--- src/rtl/wimax_pkg.sv ---
// Shared WiMAX PHY definitions: convolutional-code block sizes, generator
// polynomials and the encoder state type.
package wimax_pkg;

  localparam int unsigned CC_N_IN  = 96;
  localparam int unsigned CC_N_OUT = 2 * CC_N_IN;

  // Tap order is {u, s1, s2, s3, s4, s5, s6}, MSB first
  localparam logic [6:0] CC_G1 = 7'o171;
  localparam logic [6:0] CC_G2 = 7'o133;

  typedef enum logic [1:0] {
    FILL,
    ENCODE,
    HOLD
  } cc_state_t;

endpackage

--- src/rtl/cc_core.sv ---
// K=7 convolutional core: 6-bit shift register with tail-biting preload and
// combinational X/Y outputs for the current input bit.
module cc_core
  import wimax_pkg::*;
(
  input  logic       clk,
  input  logic       resetN,
  input  logic       load,
  input  logic       shift,
  input  logic [5:0] tail,
  input  logic       u,
  output logic       x,
  output logic       y
);

  // sreg[5] holds s1 (previous bit), sreg[0] holds s6
  logic [5:0] sreg;

  always_ff @(posedge clk or negedge resetN) begin
    if (!resetN) begin
      sreg <= '0;
    end else if (load) begin
      sreg <= tail;
    end else if (shift) begin
      sreg <= {u, sreg[5:1]};
    end
  end

  assign x = ^({u, sreg} & CC_G1);
  assign y = ^({u, sreg} & CC_G2);

endmodule

--- src/rtl/fec_cc_encoder.sv ---
// Tail-biting rate-1/2 K=7 encoder: serial 96-bit fill, bit-serial encode,
// parallel 192-bit coded block. FEC_CC_PINGPONG_EN adds a second input buffer.
module fec_cc_encoder
  import wimax_pkg::*;
#(
  parameter  int unsigned N_IN  = CC_N_IN,
  localparam int unsigned N_OUT = N_IN * (CC_N_OUT / CC_N_IN)
) (
  input  logic             clk,
  input  logic             resetN,
  input  logic             data_in,
  input  logic             data_in_valid,
  output logic             data_in_ready,
  output logic [N_OUT-1:0] data_out,
  output logic             data_out_valid,
  input  logic             data_out_ready
);

  localparam int unsigned     CW   = $clog2(N_IN);
  localparam logic [CW-1:0]   LAST = CW'(N_IN - 1);

  cc_state_t       state;
  logic [CW-1:0]   wr_cnt;
  logic [CW-1:0]   enc_cnt;
  logic [CW:0]     pos;
  logic            primed;
  logic            take;
  logic            last_in;
  logic            hold_done;
  logic [N_IN-1:0] enc_word;
  logic [5:0]      load_tail;
  logic            core_load;
  logic            core_shift;
  logic            x_bit;
  logic            y_bit;

  assign take      = data_in_valid && data_in_ready;
  assign last_in   = take && (wr_cnt == LAST);
  assign hold_done = (state == HOLD) && data_out_ready;
  assign pos       = {enc_cnt, 1'b0};

`ifdef FEC_CC_PINGPONG_EN
  logic [N_IN-1:0] ubuf [2];
  logic [1:0]      full;
  logic            wr_sel;
  logic            rd_sel;

  assign data_in_ready = !(&full);
  assign enc_word      = ubuf[rd_sel];

  always_ff @(posedge clk or negedge resetN) begin
    if (!resetN) begin
      ubuf   <= '{default: '0};
      full   <= '0;
      wr_sel <= 1'b0;
      rd_sel <= 1'b0;
      wr_cnt <= '0;
    end else begin
      if (take) begin
        ubuf[wr_sel][wr_cnt] <= data_in;
        if (last_in) begin
          wr_cnt       <= '0;
          full[wr_sel] <= 1'b1;
          wr_sel       <= ~wr_sel;
        end else begin
          wr_cnt <= wr_cnt + 1'b1;
        end
      end
      // The held buffer is never the one being filled, so these never collide
      if (hold_done) begin
        full[rd_sel] <= 1'b0;
        if (full[~rd_sel] || last_in) rd_sel <= ~rd_sel;
      end else if (state == FILL && last_in) begin
        rd_sel <= wr_sel;
      end
    end
  end
`else
  logic [N_IN-1:0] ubuf;

  assign data_in_ready = (state == FILL);
  assign enc_word      = ubuf;

  always_ff @(posedge clk or negedge resetN) begin
    if (!resetN) begin
      ubuf   <= '0;
      wr_cnt <= '0;
    end else if (take) begin
      ubuf[wr_cnt] <= data_in;
      wr_cnt       <= last_in ? '0 : wr_cnt + 1'b1;
    end
  end
`endif

  // A buffer already full at HOLD exit is preloaded on that same edge,
  // skipping the separate preload cycle so blocks can run back to back.
  always_comb begin
    core_load  = 1'b0;
    core_shift = 1'b0;
    load_tail  = enc_word[N_IN-1 -: 6];
    if (state == ENCODE) begin
      core_load  = !primed;
      core_shift = primed;
    end
`ifdef FEC_CC_PINGPONG_EN
    if (hold_done && full[~rd_sel]) begin
      core_load = 1'b1;
      load_tail = ubuf[~rd_sel][N_IN-1 -: 6];
    end
`endif
  end

  cc_core u_core (
    .clk    (clk),
    .resetN (resetN),
    .load   (core_load),
    .shift  (core_shift),
    .tail   (load_tail),
    .u      (enc_word[enc_cnt]),
    .x      (x_bit),
    .y      (y_bit)
  );

  always_ff @(posedge clk or negedge resetN) begin
    if (!resetN) begin
      state          <= FILL;
      enc_cnt        <= '0;
      primed         <= 1'b0;
      data_out       <= '0;
      data_out_valid <= 1'b0;
    end else begin
      case (state)
        FILL: begin
          if (last_in) begin
            state   <= ENCODE;
            enc_cnt <= '0;
            primed  <= 1'b0;
          end
        end
        ENCODE: begin
          if (!primed) begin
            primed <= 1'b1;
          end else begin
            data_out[pos +: 2] <= {y_bit, x_bit};
            if (enc_cnt == LAST) begin
              state          <= HOLD;
              data_out_valid <= 1'b1;
            end else begin
              enc_cnt <= enc_cnt + 1'b1;
            end
          end
        end
        HOLD: begin
          if (data_out_ready) begin
            data_out_valid <= 1'b0;
            enc_cnt        <= '0;
`ifdef FEC_CC_PINGPONG_EN
            if (full[~rd_sel]) begin
              state  <= ENCODE;
              primed <= 1'b1;
            end else if (last_in) begin
              state  <= ENCODE;
              primed <= 1'b0;
            end else begin
              state <= FILL;
            end
`else
            state <= FILL;
`endif
          end
        end
        default: state <= FILL;
      endcase
    end
  end

endmodule

--- config.mk ---
export PLATFORM = asap7
export DESIGN_NAME = fec_cc_encoder
export DESIGN_NICKNAME = d
export VERILOG_FILES = /design/src/rtl/wimax_pkg.sv /design/src/rtl/cc_core.sv /design/src/rtl/fec_cc_encoder.sv
export SDC_FILE = /design/constraint.sdc
export NUM_CORES = 1
export LEC_CHECK = 0
export ABC_AREA = 1
export BUFFER_PORTS_ARGS = -buffer_cell BUFx2_ASAP7_75t_R
export CAP_MARGIN = 0
export CELL_PAD_IN_SITES_DETAIL_PLACEMENT = 1
export CELL_PAD_IN_SITES_GLOBAL_PLACEMENT = 2
export CORE_MARGIN = 2
export CORE_UTILIZATION = 35
export CORNER = BC
export CTS_CLUSTER_DIAMETER = 10
export DETAILED_ROUTE_END_ITERATION = 12
export PLACE_DENSITY_LB_ADDON = 0.12
export SLEW_MARGIN = 0
export SYNTH_ARGS = -nofsm -noshare
export SYNTH_HDL_FRONTEND = slang
export SYNTH_HIERARCHICAL = 1
export SYNTH_MINIMUM_KEEP_SIZE = 0
export SYNTH_SLANG_ARGS = --single-unit
--- constraint.sdc ---
# times in ps, capacitances in fF
create_clock -name clk -period 495 [get_ports clk]
set_clock_uncertainty 10 [all_clocks]
set_input_delay 99 -clock clk [delete_from_list [all_inputs] [get_ports clk]]
set_output_delay 99 -clock clk [all_outputs]
set_load 10 [all_outputs]
; Word-level counts from Yosys, hierarchy flattened
; Index checks and enable logic that the tools add are counted.
[totals]
regBits = 312
ram_bits = 0
wordCells = 68
inputBits = 5
memories = 0
rom_bits = 0
out_inout_bits = 194
latchBits = 0
[classes]
bitwise = 0
shifts = 2
mux = 27
eq_ne = 9
div_mod_pow = 0
magnitude_cmp = 3
add_sub_neg = 3
mul = 0
reduce_logical = 16
[op_table]
columns = cell, count
row1 = 192-bit bitwise mux, 1
row2 = "2-bit by 10-bit variable shift with 192-bit output, first input constant", 1
row3 = 2-bit by 10-bit variable part select with 192-bit output, 1
row4 = 96-bit bitwise mux, 1
row5 = 7-bit 2-to-1 mux, 5
row6 = 7-bit case mux with 3 select lines, 1
row7 = "7-bit by 8-bit < comparator with 1-bit output, second input constant", 2
row8 = "7-bit by 1-bit adder with 7-bit output, second input constant", 2
row9 = "7-bit equality test, second input constant", 2
row10 = 7-bit XOR reduction, 2
row11 = 6-bit 2-to-1 mux, 2
row12 = 8-bit negation with 10-bit output, 1
row13 = 1-bit 2-to-1 mux, 8
row14 = 2-bit 2-to-1 mux, 4
row15 = 4-bit AND reduction, 2
row16 = 1-bit binary-select mux with 7-bit select, 1
row17 = 1-bit demux with 7-bit select, 1
row18 = "7-bit by 1-bit greater-or-equal comparator with 1-bit output, second input constant", 1
row19 = "2-bit != test, second input constant", 3
row20 = 2-bit case mux with 3 select lines, 1
row21 = 2-bit nonzero test, 3
row22 = 5-bit AND reduction, 1
row23 = "2-bit by 1-bit != test with 1-bit output, second input constant", 2
row24 = 1-bit case mux with 2 select lines, 2
row25 = 7 further kinds, 10

; Depth between registers and ports, before layout
; Gate-level depths: netlist (run 1).
[logic_depth]
ltp_word = 5
ltp_mapped = 22
depth_no_buf = 18

; Cells and area by module
; The synthesis (run 1) kept the hierarchy.
[by_module_without_submodules]
columns = mod, cells_per_inst, instances, area_each_um2, seq_area_each_um2
row1 = fec_cc_encoder, 1838, 1, 251.228, 115.998
row2 = cc_core, 51, 1, 6.823, 2.274

; Worst setup path after synthesis (run 1)
; OpenSTA, ideal clock, no wires.
[synth_timing]
kind = flip-flop to flip-flop
startpoint = reg enc_cnt[1]
endpoint = reg data_out[136]
t_arrival_ps = 400.9
synth_period_minus_slack_ps = 425.7
t_required_ps = 470.2
setup_time_ps = 14.8
path_buffers = 4
path_stages_with_launch = 22
path_slack_ps = 69.3
path_cell_list = DFFASRHQNx1 -> BUFx4f -> INVx1 -> BUFx2 -> BUFx2 -> OAI21x1 -> AOI21x1 -> NOR2x1 -> AOI21x1 -> NOR3x1 -> AOI21x1 -> XNOR2x2 -> NAND2x1 -> AOI21x1 -> NOR2x2 -> BUFx2 -> INVx1 -> OR4x1 -> NOR2x1 -> NAND2x1 -> NOR2x1 -> AO21x1
[synth_via]
elab_chain_cells = 5
word_cells_on_any_way = 8
cone_classes = add/sub: 1 / shift: 2 / mux: 3 / reduce/logical: 2
[synth_lines]
columns = item, line_no
row1 = start: declaration, fec_cc_encoder.sv:24  ; logic [CW-1:0] enc_cnt;
row2 = start signal: assignment, fec_cc_encoder.sv:149  ; enc_cnt <= enc_cnt + 1'b1;
row3 = 1-bit binary-select mux with 7-bit select, fec_cc_encoder.sv:119  ; .u (enc_word[enc_cnt]),
row4 = 1-bit 2-to-1 mux (implied by the code), fec_cc_encoder.sv:119
row5 = 7-bit XOR reduction, cc_core.sv:29  ; assign x = ^({u, sreg} & CC_G1);
row6 = named net x_bit, fec_cc_encoder.sv:34  ; logic x_bit;
row7 = 2-bit by 10-bit variable part select with 192-bit output, fec_cc_encoder.sv:144  ; data_out[pos +: 2] <= {y_bit, x_bit};
row8 = 192-bit bitwise mux, fec_cc_encoder.sv:144
row9 = end signal: indexed assignment, fec_cc_encoder.sv:144
row10 = end: declaration, fec_cc_encoder.sv:14  ; output logic [N_OUT-1:0] data_out,
; The timed path passes the listed nets, and every way through them passes these cells. The select of a mux whose other input is x is not followed.
; A chain may end at the register's enable or synchronous reset.

; Worst setup path after layout (run 1)
[layout_timing]
startpoint = reg enc_cnt[3]
endpoint = reg data_out[183]
[layout_via]
elab_chain_cells = 5
word_cells_on_any_way = 8
cone_classes = add/sub: 1 / shift: 2 / mux: 3 / reduce/logical: 2
[layout_lines]
columns = item, line_no
row1 = 1-bit binary-select mux with 7-bit select, fec_cc_encoder.sv:119
row2 = 1-bit 2-to-1 mux (implied by the code), fec_cc_encoder.sv:119
row3 = 7-bit XOR reduction, cc_core.sv:30  ; assign y = ^({u, sreg} & CC_G2);
row4 = named net y_bit, fec_cc_encoder.sv:35  ; logic y_bit;
row5 = 2-bit by 10-bit variable part select with 192-bit output, fec_cc_encoder.sv:144
row6 = 192-bit bitwise mux, fec_cc_encoder.sv:144
; The timed path passes the listed nets, and every way through them passes these cells. The select of a mux whose other input is x is not followed.

==> results of run 1 <==
-- sequential cells by signal, summed over array words and instances, names as in the netlist --
| signal | flops |
|---|---|
| data_out | 192 |
| data_out_valid | 1 |
| enc_cnt | 7 |
| enc_word | 96 |
| primed | 1 |
| state | 2 |
| u_core/sreg | 6 |
| wr_cnt | 7 |
-- routing by layer --
layer,global-route usage (%),share of wire (%),vias to the layer above
M1,-,-,6552
M2,20.1,40,10700
M3,19.5,52,742
M4,1.81,6.1,171
M5,1.36,2.4,0
M6,0,0,0
M7,0,0,-
-- cell usage in the layout (no fill, tap or decap), drive strengths merged, types with 5 or more instances in the layout --
cell type  netlist  layout
NAND2          328     328
INV            318     325
DFFASRHQN      312     312
TIEHI            2     312
BUF             94     255
NOR2           234     234
OAI21          156     156
OA21            77      77
AND3            74      74
AO21            66      66
AOI21           49      49
AND2            42      42
OAI22           40      40
AO22            22      22
NAND3           22      22
AND4            12      12
XOR2             9       9
AOI22            8       8
CKINVDC          0       8
OR5              6       6
AO221            6       6
OR4              5       5
-- power breakdown --
part           total [mW]  leakage, nW  internal [mW]  switching [mW]
Clock               0.923         9.67          0.496           0.426
Combinational      0.0511          124        0.00300          0.0479
Sequential          0.665         35.9          0.665               0
-- worst paths after layout --
kind | startpoint | end | slack [ps] | depth (start not counted)
max | enc_cnt[3] | data_out[183] | 38 | 15
min in group clk | data_out[57] | data_out[57] | 28 | 1
max in group asynchronous | resetN | enc_word[65] | 304 | 2
max reg2reg | enc_cnt[3] | data_out[183] | 38 | 15
min reg2reg | data_out[57] | data_out[57] | 28 | 1
min | resetN | data_out[122] | 18 | 1
-- kinds of logic (layout without fill, tap and decap cells) --
group / Yosys count / count (layout) / synth area share (%)
XOR/XNOR: 11 / 11 / 0.695
flip-flops: 312 / 312 / 45.8
other: 2 / 312 / 0.0339
buffers and inverters: 412 / 588 / 8.63
AND/OR/NAND/NOR: 728 / 728 / 26.1
AO/OA/AOI/OAI: 424 / 424 / 18.7
-- layout make-up --
class | count | area [µm²]
Fill cell | 4593 | 423
Sequential cell | 312 | 118
Multi-Input combinational cell | 1163 | 117
Timing Repair Buffer | 226 | 17.7
Inverter | 318 | 14.1
Tie cell | 312 | 13.6
Clock buffer | 29 | 8.24
Tap cell | 248 | 7.23
Clock inverter | 15 | 3.25
==> metrics, run 1 <==
status=finished, final reports clean; # Max-Cap Violations=0; Top Ports=199; Worst path most repeated cell=AOI21x1; Final TNS setup=0 ps; CTS tree=built; WL M4=449 µm; fin util=41.5%; FFs w/ async S/R, synth=100%; proportion of netlist area held by the largest area contributor=45.8%; share of post-route cells with drive strength above 1=17.9%; CP top delay family=simple AND/OR/NAND/NOR gates; M2 Routed Length=2920 µm; sequential share of the synthesized area=45.8%; Core ar.=723 µm²; Root Driver=BUFx8; DR WL/cell=2.79 µm; CP Launch Type=flop; Max Freq=2190 MHz; largest area contributor in the netlist=DFFASRHQNx1; RSZ-0062 raised after global routing=false; peak supply drop=3.88 mV; Syn Inst Count=1889; Least-Margin Pin Slew=262 ps; Setup Viol. Count Final=0; initial drt markers=311; vias per cell=6.93; worst skew pair latency=75 ps; Crit path arrival time=512 ps; drt first pass iters=4; Critical-path top delay cell=DFFASRHQNx1; CP Class=reg2reg; CP Buf/Inv Count=3; global-route wire length before repair=10700 µm; total grt overflow=0; Hold Fails Final Rpt=0; Cells after DPL=2579; Synth Warn #=33; crit-path max FO=10; Ant. Diodes=0; synth cell count leaders=NAND2x1, DFFASRHQNx1, INVx1; final cycle utilization of the critical path=92.4%; Worst Path Required=550 ps; Avg Inst Size Synth=0.137 µm²; pre-CTS WS=33.8 ps; clock-pin slew on the worst setup and hold paths=13 ps; post-CTS setup buffers=0; LEAKAGE=169 nW; # resized after CTS=0; crit-path cells=INVx1, NAND2x1, AOI21x1, NOR3x1, AOI21x1, NAND2x1, AOI21x1, XNOR2x2, AOI21x1, NOR2x2, INVx1, NOR2x2, INVx2, NOR2x1, AO21x1; Fin Hold WS=18.4 ps; worst relative slew slack=18.2%; Hold-fix buffers, CTS=0; M3 wire len=3780 µm; area of the mapped netlist=258 µm²; total chip power=1.64 mW; die area=971 µm²; vias in the first global route=17200; Seq cells post-synth=312; Cell Area, Placed=288 µm²; GR Util All Layers=8.85%; Post-synth top flop=DFFASRHQNx1; Initial Utilization=35.7%; Final Max Tran Viols=0; H-tree levels=1; fin crit period=457 ps; Pwr per Cell Area=5470 nW/µm²; synth unique cells=36; most frequent cell after synthesis=NAND2x1; crit path capture type=flop; synth top area cells=DFFASRHQNx1, NAND2x1, NOR2x1; clock buffer depth=3; design area=300 µm²; DRC=0; min-delay worst type=in2async; post-route setup slack=37.5 ps; PortBufs=198; largest net degree at the start of global routing=77; crit-path max cell delay=70 ps; via count=18200; WL final=7330 µm; layout net count=2362; Routed Antenna Nets=0; die height=31.2 µm; Layout Cells excl Fill=2623; die width=31.2 µm; Core Rows=99; DPL Wire Length=5500 µm; clock buffer count from CTS=24; Sink Count=312; GP Congestion=0.569; Area Growth Syn to Fin=16.2%
Note: power is estimated with default switching activity, not from simulation.
==> run 2, diff against run 1 <==
--- a/config.mk
+++ b/config.mk
@@ -15,7 +15,7 @@
 export CORNER = BC
 export CTS_CLUSTER_DIAMETER = 10
 export DETAILED_ROUTE_END_ITERATION = 12
-export PLACE_DENSITY_LB_ADDON = 0.12
+export PLACE_DENSITY = 0.73
 export SLEW_MARGIN = 0
 export SYNTH_ARGS = -nofsm -noshare
 export SYNTH_HDL_FRONTEND = slang
==> run 2 against run 1 <==
Maximum frequency shrank 3.8%. Total power grew 3.9%. Final area grew 0.70%. Clock power grew 6.7%. Non-clock buffer count grew 7. Largest cell class unchanged. Hold slack lost 6.9 ps. Core utilization grew 0.29 points. Setup slack lost 18 ps. Count of clock-buffer cells in the layout grew 1. Combinational power grew 3%. Flip-flop and latch count is the same.
==> metrics, run 2 (synthesis gave the netlist of run 1 again) <==
peak supply drop=5.05 mV; fin util=41.7%; Worst Path Required=551 ps; crit path capture type=flop; post-CTS setup buffers=0; DRC=0; Hold-fix buffers, CTS=0; final cycle utilization of the critical path=96.0%; Area Growth Syn to Fin=17.0%; commonest non-fill, non-tap cell in the layout=NAND2x1; PortBufs=198; Largest Register=data_out; Layout Cells excl Fill=2633; Crit path arrival time=531 ps; H-tree levels=1; Max Freq=2100 MHz; die area=971 µm²; clock-pin slew on the worst setup and hold paths=12 ps; initial drt markers=357; Core ar.=723 µm²; die height=31.2 µm; via count=18200; Worst R2R Path Depth=16; Setup Viol. Count Final=0; Root Driver=BUFx8; Sink Count=312; Routed Antenna Nets=0; DPL Wire Length=5520 µm; LEAKAGE=171 nW; Final TNS setup=0 ps; vias per cell=6.90; DR WL/cell=2.77 µm; Top Ports=199; status=finished, final reports clean; Hold Fails Final Rpt=0; pre-CTS WS=28.5 ps; Least-Margin Pin Slew=252 ps; worst relative slew slack=21.1%; fin crit period=475 ps; layout net count=2371; GR Util All Layers=8.75%; min-delay worst type=in2async; clock buffer count from CTS=26; # resized after CTS=0; worst skew pair latency=75 ps; Final Max Tran Viols=0; clock buffer depth=3; RSZ-0062 raised after global routing=false; Initial Utilization=35.7%; post-route setup slack=19.7 ps; Cells after DPL=2586; # Max-Cap Violations=0; Pwr per Cell Area=5640 nW/µm²; vias in the first global route=17000; CP Launch Type=flop; CP Class=reg2reg; share of post-route cells with drive strength above 1=18.2%; WL final=7290 µm; CTS tree=built; drt first pass iters=4; global-route wire length before repair=10600 µm; crit-path max FO=50; Core Rows=99; die width=31.2 µm; total grt overflow=0; Ant. Diodes=0; Filler Cell Count=4582; GP Congestion=0.572; largest net degree at the start of global routing=94; max reg flops=192; most frequent cells in the layout=NAND2x1, DFFASRHQNx1, TIEHIx1
## run 2: cell types whose count changed in the layout (fill, tap and decap cells not counted)
cell	before	now
BUFx3	16	24
CKINVDCx5p33	4	1
CKINVDCx10	0	2
CKINVDCx8	4	3
INVx5	5	4
BUFx8	5	4
CKINVDCx6p67	0	5
BUFx16f	22	24
BUFx6f	13	12
## run 2: worst max-delay path, cell delays in order, from the launching register on
cell and delay, ps:
DFFASRHQNx1 48, BUFx6f 35, NOR2x1 54, INVx1 29
OAI22x1 15, OAI21x1 13, NAND3x1 9, NAND2x1 13
AOI21x1 19, XOR2x1 28, AOI21x1 19, NOR2x2 25
INVx1 45, NOR2x2 34, INVx2 27, NOR2x1 13
AO21x1 17
## run 2: through the flow
step	power [mW]	hold WS [ps]	area [µm²]
after floorplan	0.709	26.3	272
after global placement	0.733	27.5	289
after detailed placement	0.733	27.7	289
after CTS	1.71	14.4	302
after global routing	1.75	12.9	302
final	1.70	11.5	302
## run 2: worst paths after layout
kind / slack (ps) / start / to
worst max register to register: 20 / enc_cnt[0] / data_out[183]
worst min-delay path: 12 / resetN / data_out[178]
worst max-delay path: 20 / enc_cnt[0] / data_out[183]
worst min register to register: 28 / data_out[21] / data_out[21]
min in group clk: 28 / data_out[21] / data_out[21]
max in group asynchronous: 313 / resetN / data_out[22]
## run 2: report_power, final
part	internal, mW	total [mW]	switching (mW)
sequential	0.665	0.665	0
combinational	0.00424	0.0527	0.0483
clock	0.534	0.985	0.451
## run 2: cell type report
type	count	area [µm²]	area share (%)
tie cells	312	13.6	4.52
clock buffers	30	8.70	2.88
repair buffers	233	18.2	6.03
flip-flops and latches	312	118	39.2
multi-input cells	1163	117	38.9
inverters	318	14.1	4.66
well taps	248	7.23	2.40
clock inverters	17	4.32	1.43
## run 2: per-layer routing
| metal | wire length [µm] | global-route usage [%] | share of wire [%] | vias up |
|---|---|---|---|---|
| M5 | 169 | 1.32 | 2.3 | 0 |
| M1 | - | - | - | 6570 |
| M2 | 2970 | 20.7 | 41 | 10700 |
| M7 | 0 | 0 | 0 | - |
| M3 | 3660 | 18.7 | 50 | 791 |
| M4 | 486 | 1.67 | 6.7 | 140 |
| M6 | 0 | 0 | 0 | 0 |
==> run 3, diff against run 2 <==
--- a/config.mk
+++ b/config.mk
@@ -15,8 +15,8 @@
 export CORNER = BC
 export CTS_CLUSTER_DIAMETER = 10
 export DETAILED_ROUTE_END_ITERATION = 12
+export MAX_ROUTING_LAYER = M5
 export PLACE_DENSITY = 0.73
-export SLEW_MARGIN = 0
 export SYNTH_ARGS = -nofsm -noshare
 export SYNTH_HDL_FRONTEND = slang
 export SYNTH_HIERARCHICAL = 1
==> run 3 against run 2 <==
The run now ends with slew limit unresolved. Via count is essentially flat. Critical endpoint is now data_out[179]. Hold slack gained 14 ps. Count of clock-buffer cells in the layout is 2 lower. Highest routed layer unchanged. Flip-flop and latch count unchanged. First-iteration DRC count down 13%. Final cell count down 0.30%. Final area decreased by 1.1%. Combinational power decreased by 0.9%. Maximum frequency increased by 2.5%.
==> metrics, run 3 (synthesis gave the netlist of run 1 again) <==
CP top delay family=simple AND/OR/NAND/NOR gates; worst relative slew slack=-4.74%; largest net degree at the start of global routing=116; die area=971 µm²; DPL Wire Length=5470 µm; Worst path most repeated cell=AOI21x1; WL final=7280 µm; crit-path max FO=11; Max Freq=2160 MHz; clock buffer depth=3; Final TNS setup=0 ps; GR Util All Layers=11.4%; Critical-path top delay cell=DFFASRHQNx1; status=finished with violations; Final Max Tran Viols=21; total grt overflow=0; Worst Path Required=548 ps; Cell Area, Placed=289 µm²; CTS tree=built; crit-path cells=NAND2x1, INVx1, AOI21x1, NAND3x1, NAND2x1, AOI21x1, XOR2x1, AOI21x1, NOR2x2, INVx1, NOR2x2, INVx2, NOR2x1, AO21x1; Core ar.=723 µm²; Pwr per Cell Area=5270 nW/µm²; final cycle utilization of the critical path=93.6%; RSZ-0062 raised after global routing=false; peak supply drop=3.52 mV; via count=18200; # Max-Cap Violations=0; Setup Viol. Count Final=0; drt first pass iters=4; CP Buf/Inv Count=3; CP Class=reg2reg; worst skew pair latency=73 ps; M3 wire len=3640 µm; clock-pin slew on the worst setup and hold paths=13 ps; Hold Fails Final Rpt=0; CP Launch Type=flop; clock buffer count from CTS=22; post-CTS setup buffers=0; H-tree levels=1; Crit path arrival time=517 ps; share of post-route cells with drive strength above 1=18.0%; fin crit period=464 ps; post-route setup slack=31.4 ps; Top Ports=199; vias per cell=6.93; GP Congestion=0.630; Sink Count=312; global-route wire length before repair=10700 µm; layout net count=2367; commonest non-fill, non-tap cell in the layout=NAND2x1; Core Rows=99; Ant. Diodes=0; Initial Utilization=35.7%; Routed Antenna Nets=0; vias in the first global route=16900; die width=31.2 µm; M2 Routed Length=2970 µm; WL M4=495 µm; DR WL/cell=2.77 µm; most frequent cells in the layout=NAND2x1, DFFASRHQNx1, TIEHIx1; min-delay worst type=in2async; Root Driver=BUFx8; LEAKAGE=169 nW; max reg flops=192; design area=299 µm²; initial drt markers=312; crit-path max cell delay=70 ps; Register-to-Register Setup Slack=31 ps; violated checks=slew limit; DRC=0; pre-CTS WS=22.9 ps; PortBufs=198; Largest Register=data_out; Least-Margin Pin Slew=335 ps; die height=31.2 µm; crit path capture type=flop; Area Growth Syn to Fin=15.7%
[run 3: per-stage QoR]
stage / total power [mW] / hold WS [ps] / cells / util, %
finish: 1.57 / 25.8 / 2625 / 41.3
global route: 1.61 / 24.4 / 2625 / 41.3
CTS: 1.58 / 27.8 / 2625 / 41.3
detailed placement: 0.732 / 27.6 / 2586 / 39.9
global placement: 0.732 / 27.6 / 2586 / 39.9
floorplan: 0.709 / 26.3 / 2199 / -
[run 3: per-layer routing]
metal	share of wire [%]	global-route usage [%]	up-vias
M1	-	-	6558
M7	0	-	-
M2	41	21.0	10700
M6	0	-	0
M4	6.8	1.48	136
M3	50	18.6	830
M5	2.3	1.29	0
[run 3: power by group]
group | internal, mW | switching [mW] | total, mW
Sequential | 0.665 | 0 | 0.665
Clock | 0.463 | 0.394 | 0.857
Combinational | 0.00421 | 0.0479 | 0.0522
Total | 1.13 | 0.442 | 1.57
[run 3: worst paths after layout]
kind	from	end	cells after the start
setup / recovery	enc_cnt[3]	data_out[179]	14
hold / removal	resetN	data_out[115]	1
setup reg to reg	enc_cnt[3]	data_out[179]	14
hold reg to reg	data_out[29]	data_out[29]	1
max in group asynchronous	resetN	enc_word[85]	2
min in group clk	data_out[29]	data_out[29]	1
[run 3: final cells by class]
class                      count  area, µm²
multi-input combinational   1163        117
clock buffer                  28       7.83
inverter                     318       14.1
tie                          312       13.6
timing repair buffer         233       18.2
clock inverter                11       1.94
sequential                   312        118
fill                        4527        425
tap                          248       7.23
[run 3: what timing repair did]
action                     4_1_cts  5_1_grt
gates resized for setup          0        1
hold buffers                     0        0
setup endpoints to repair        0        2
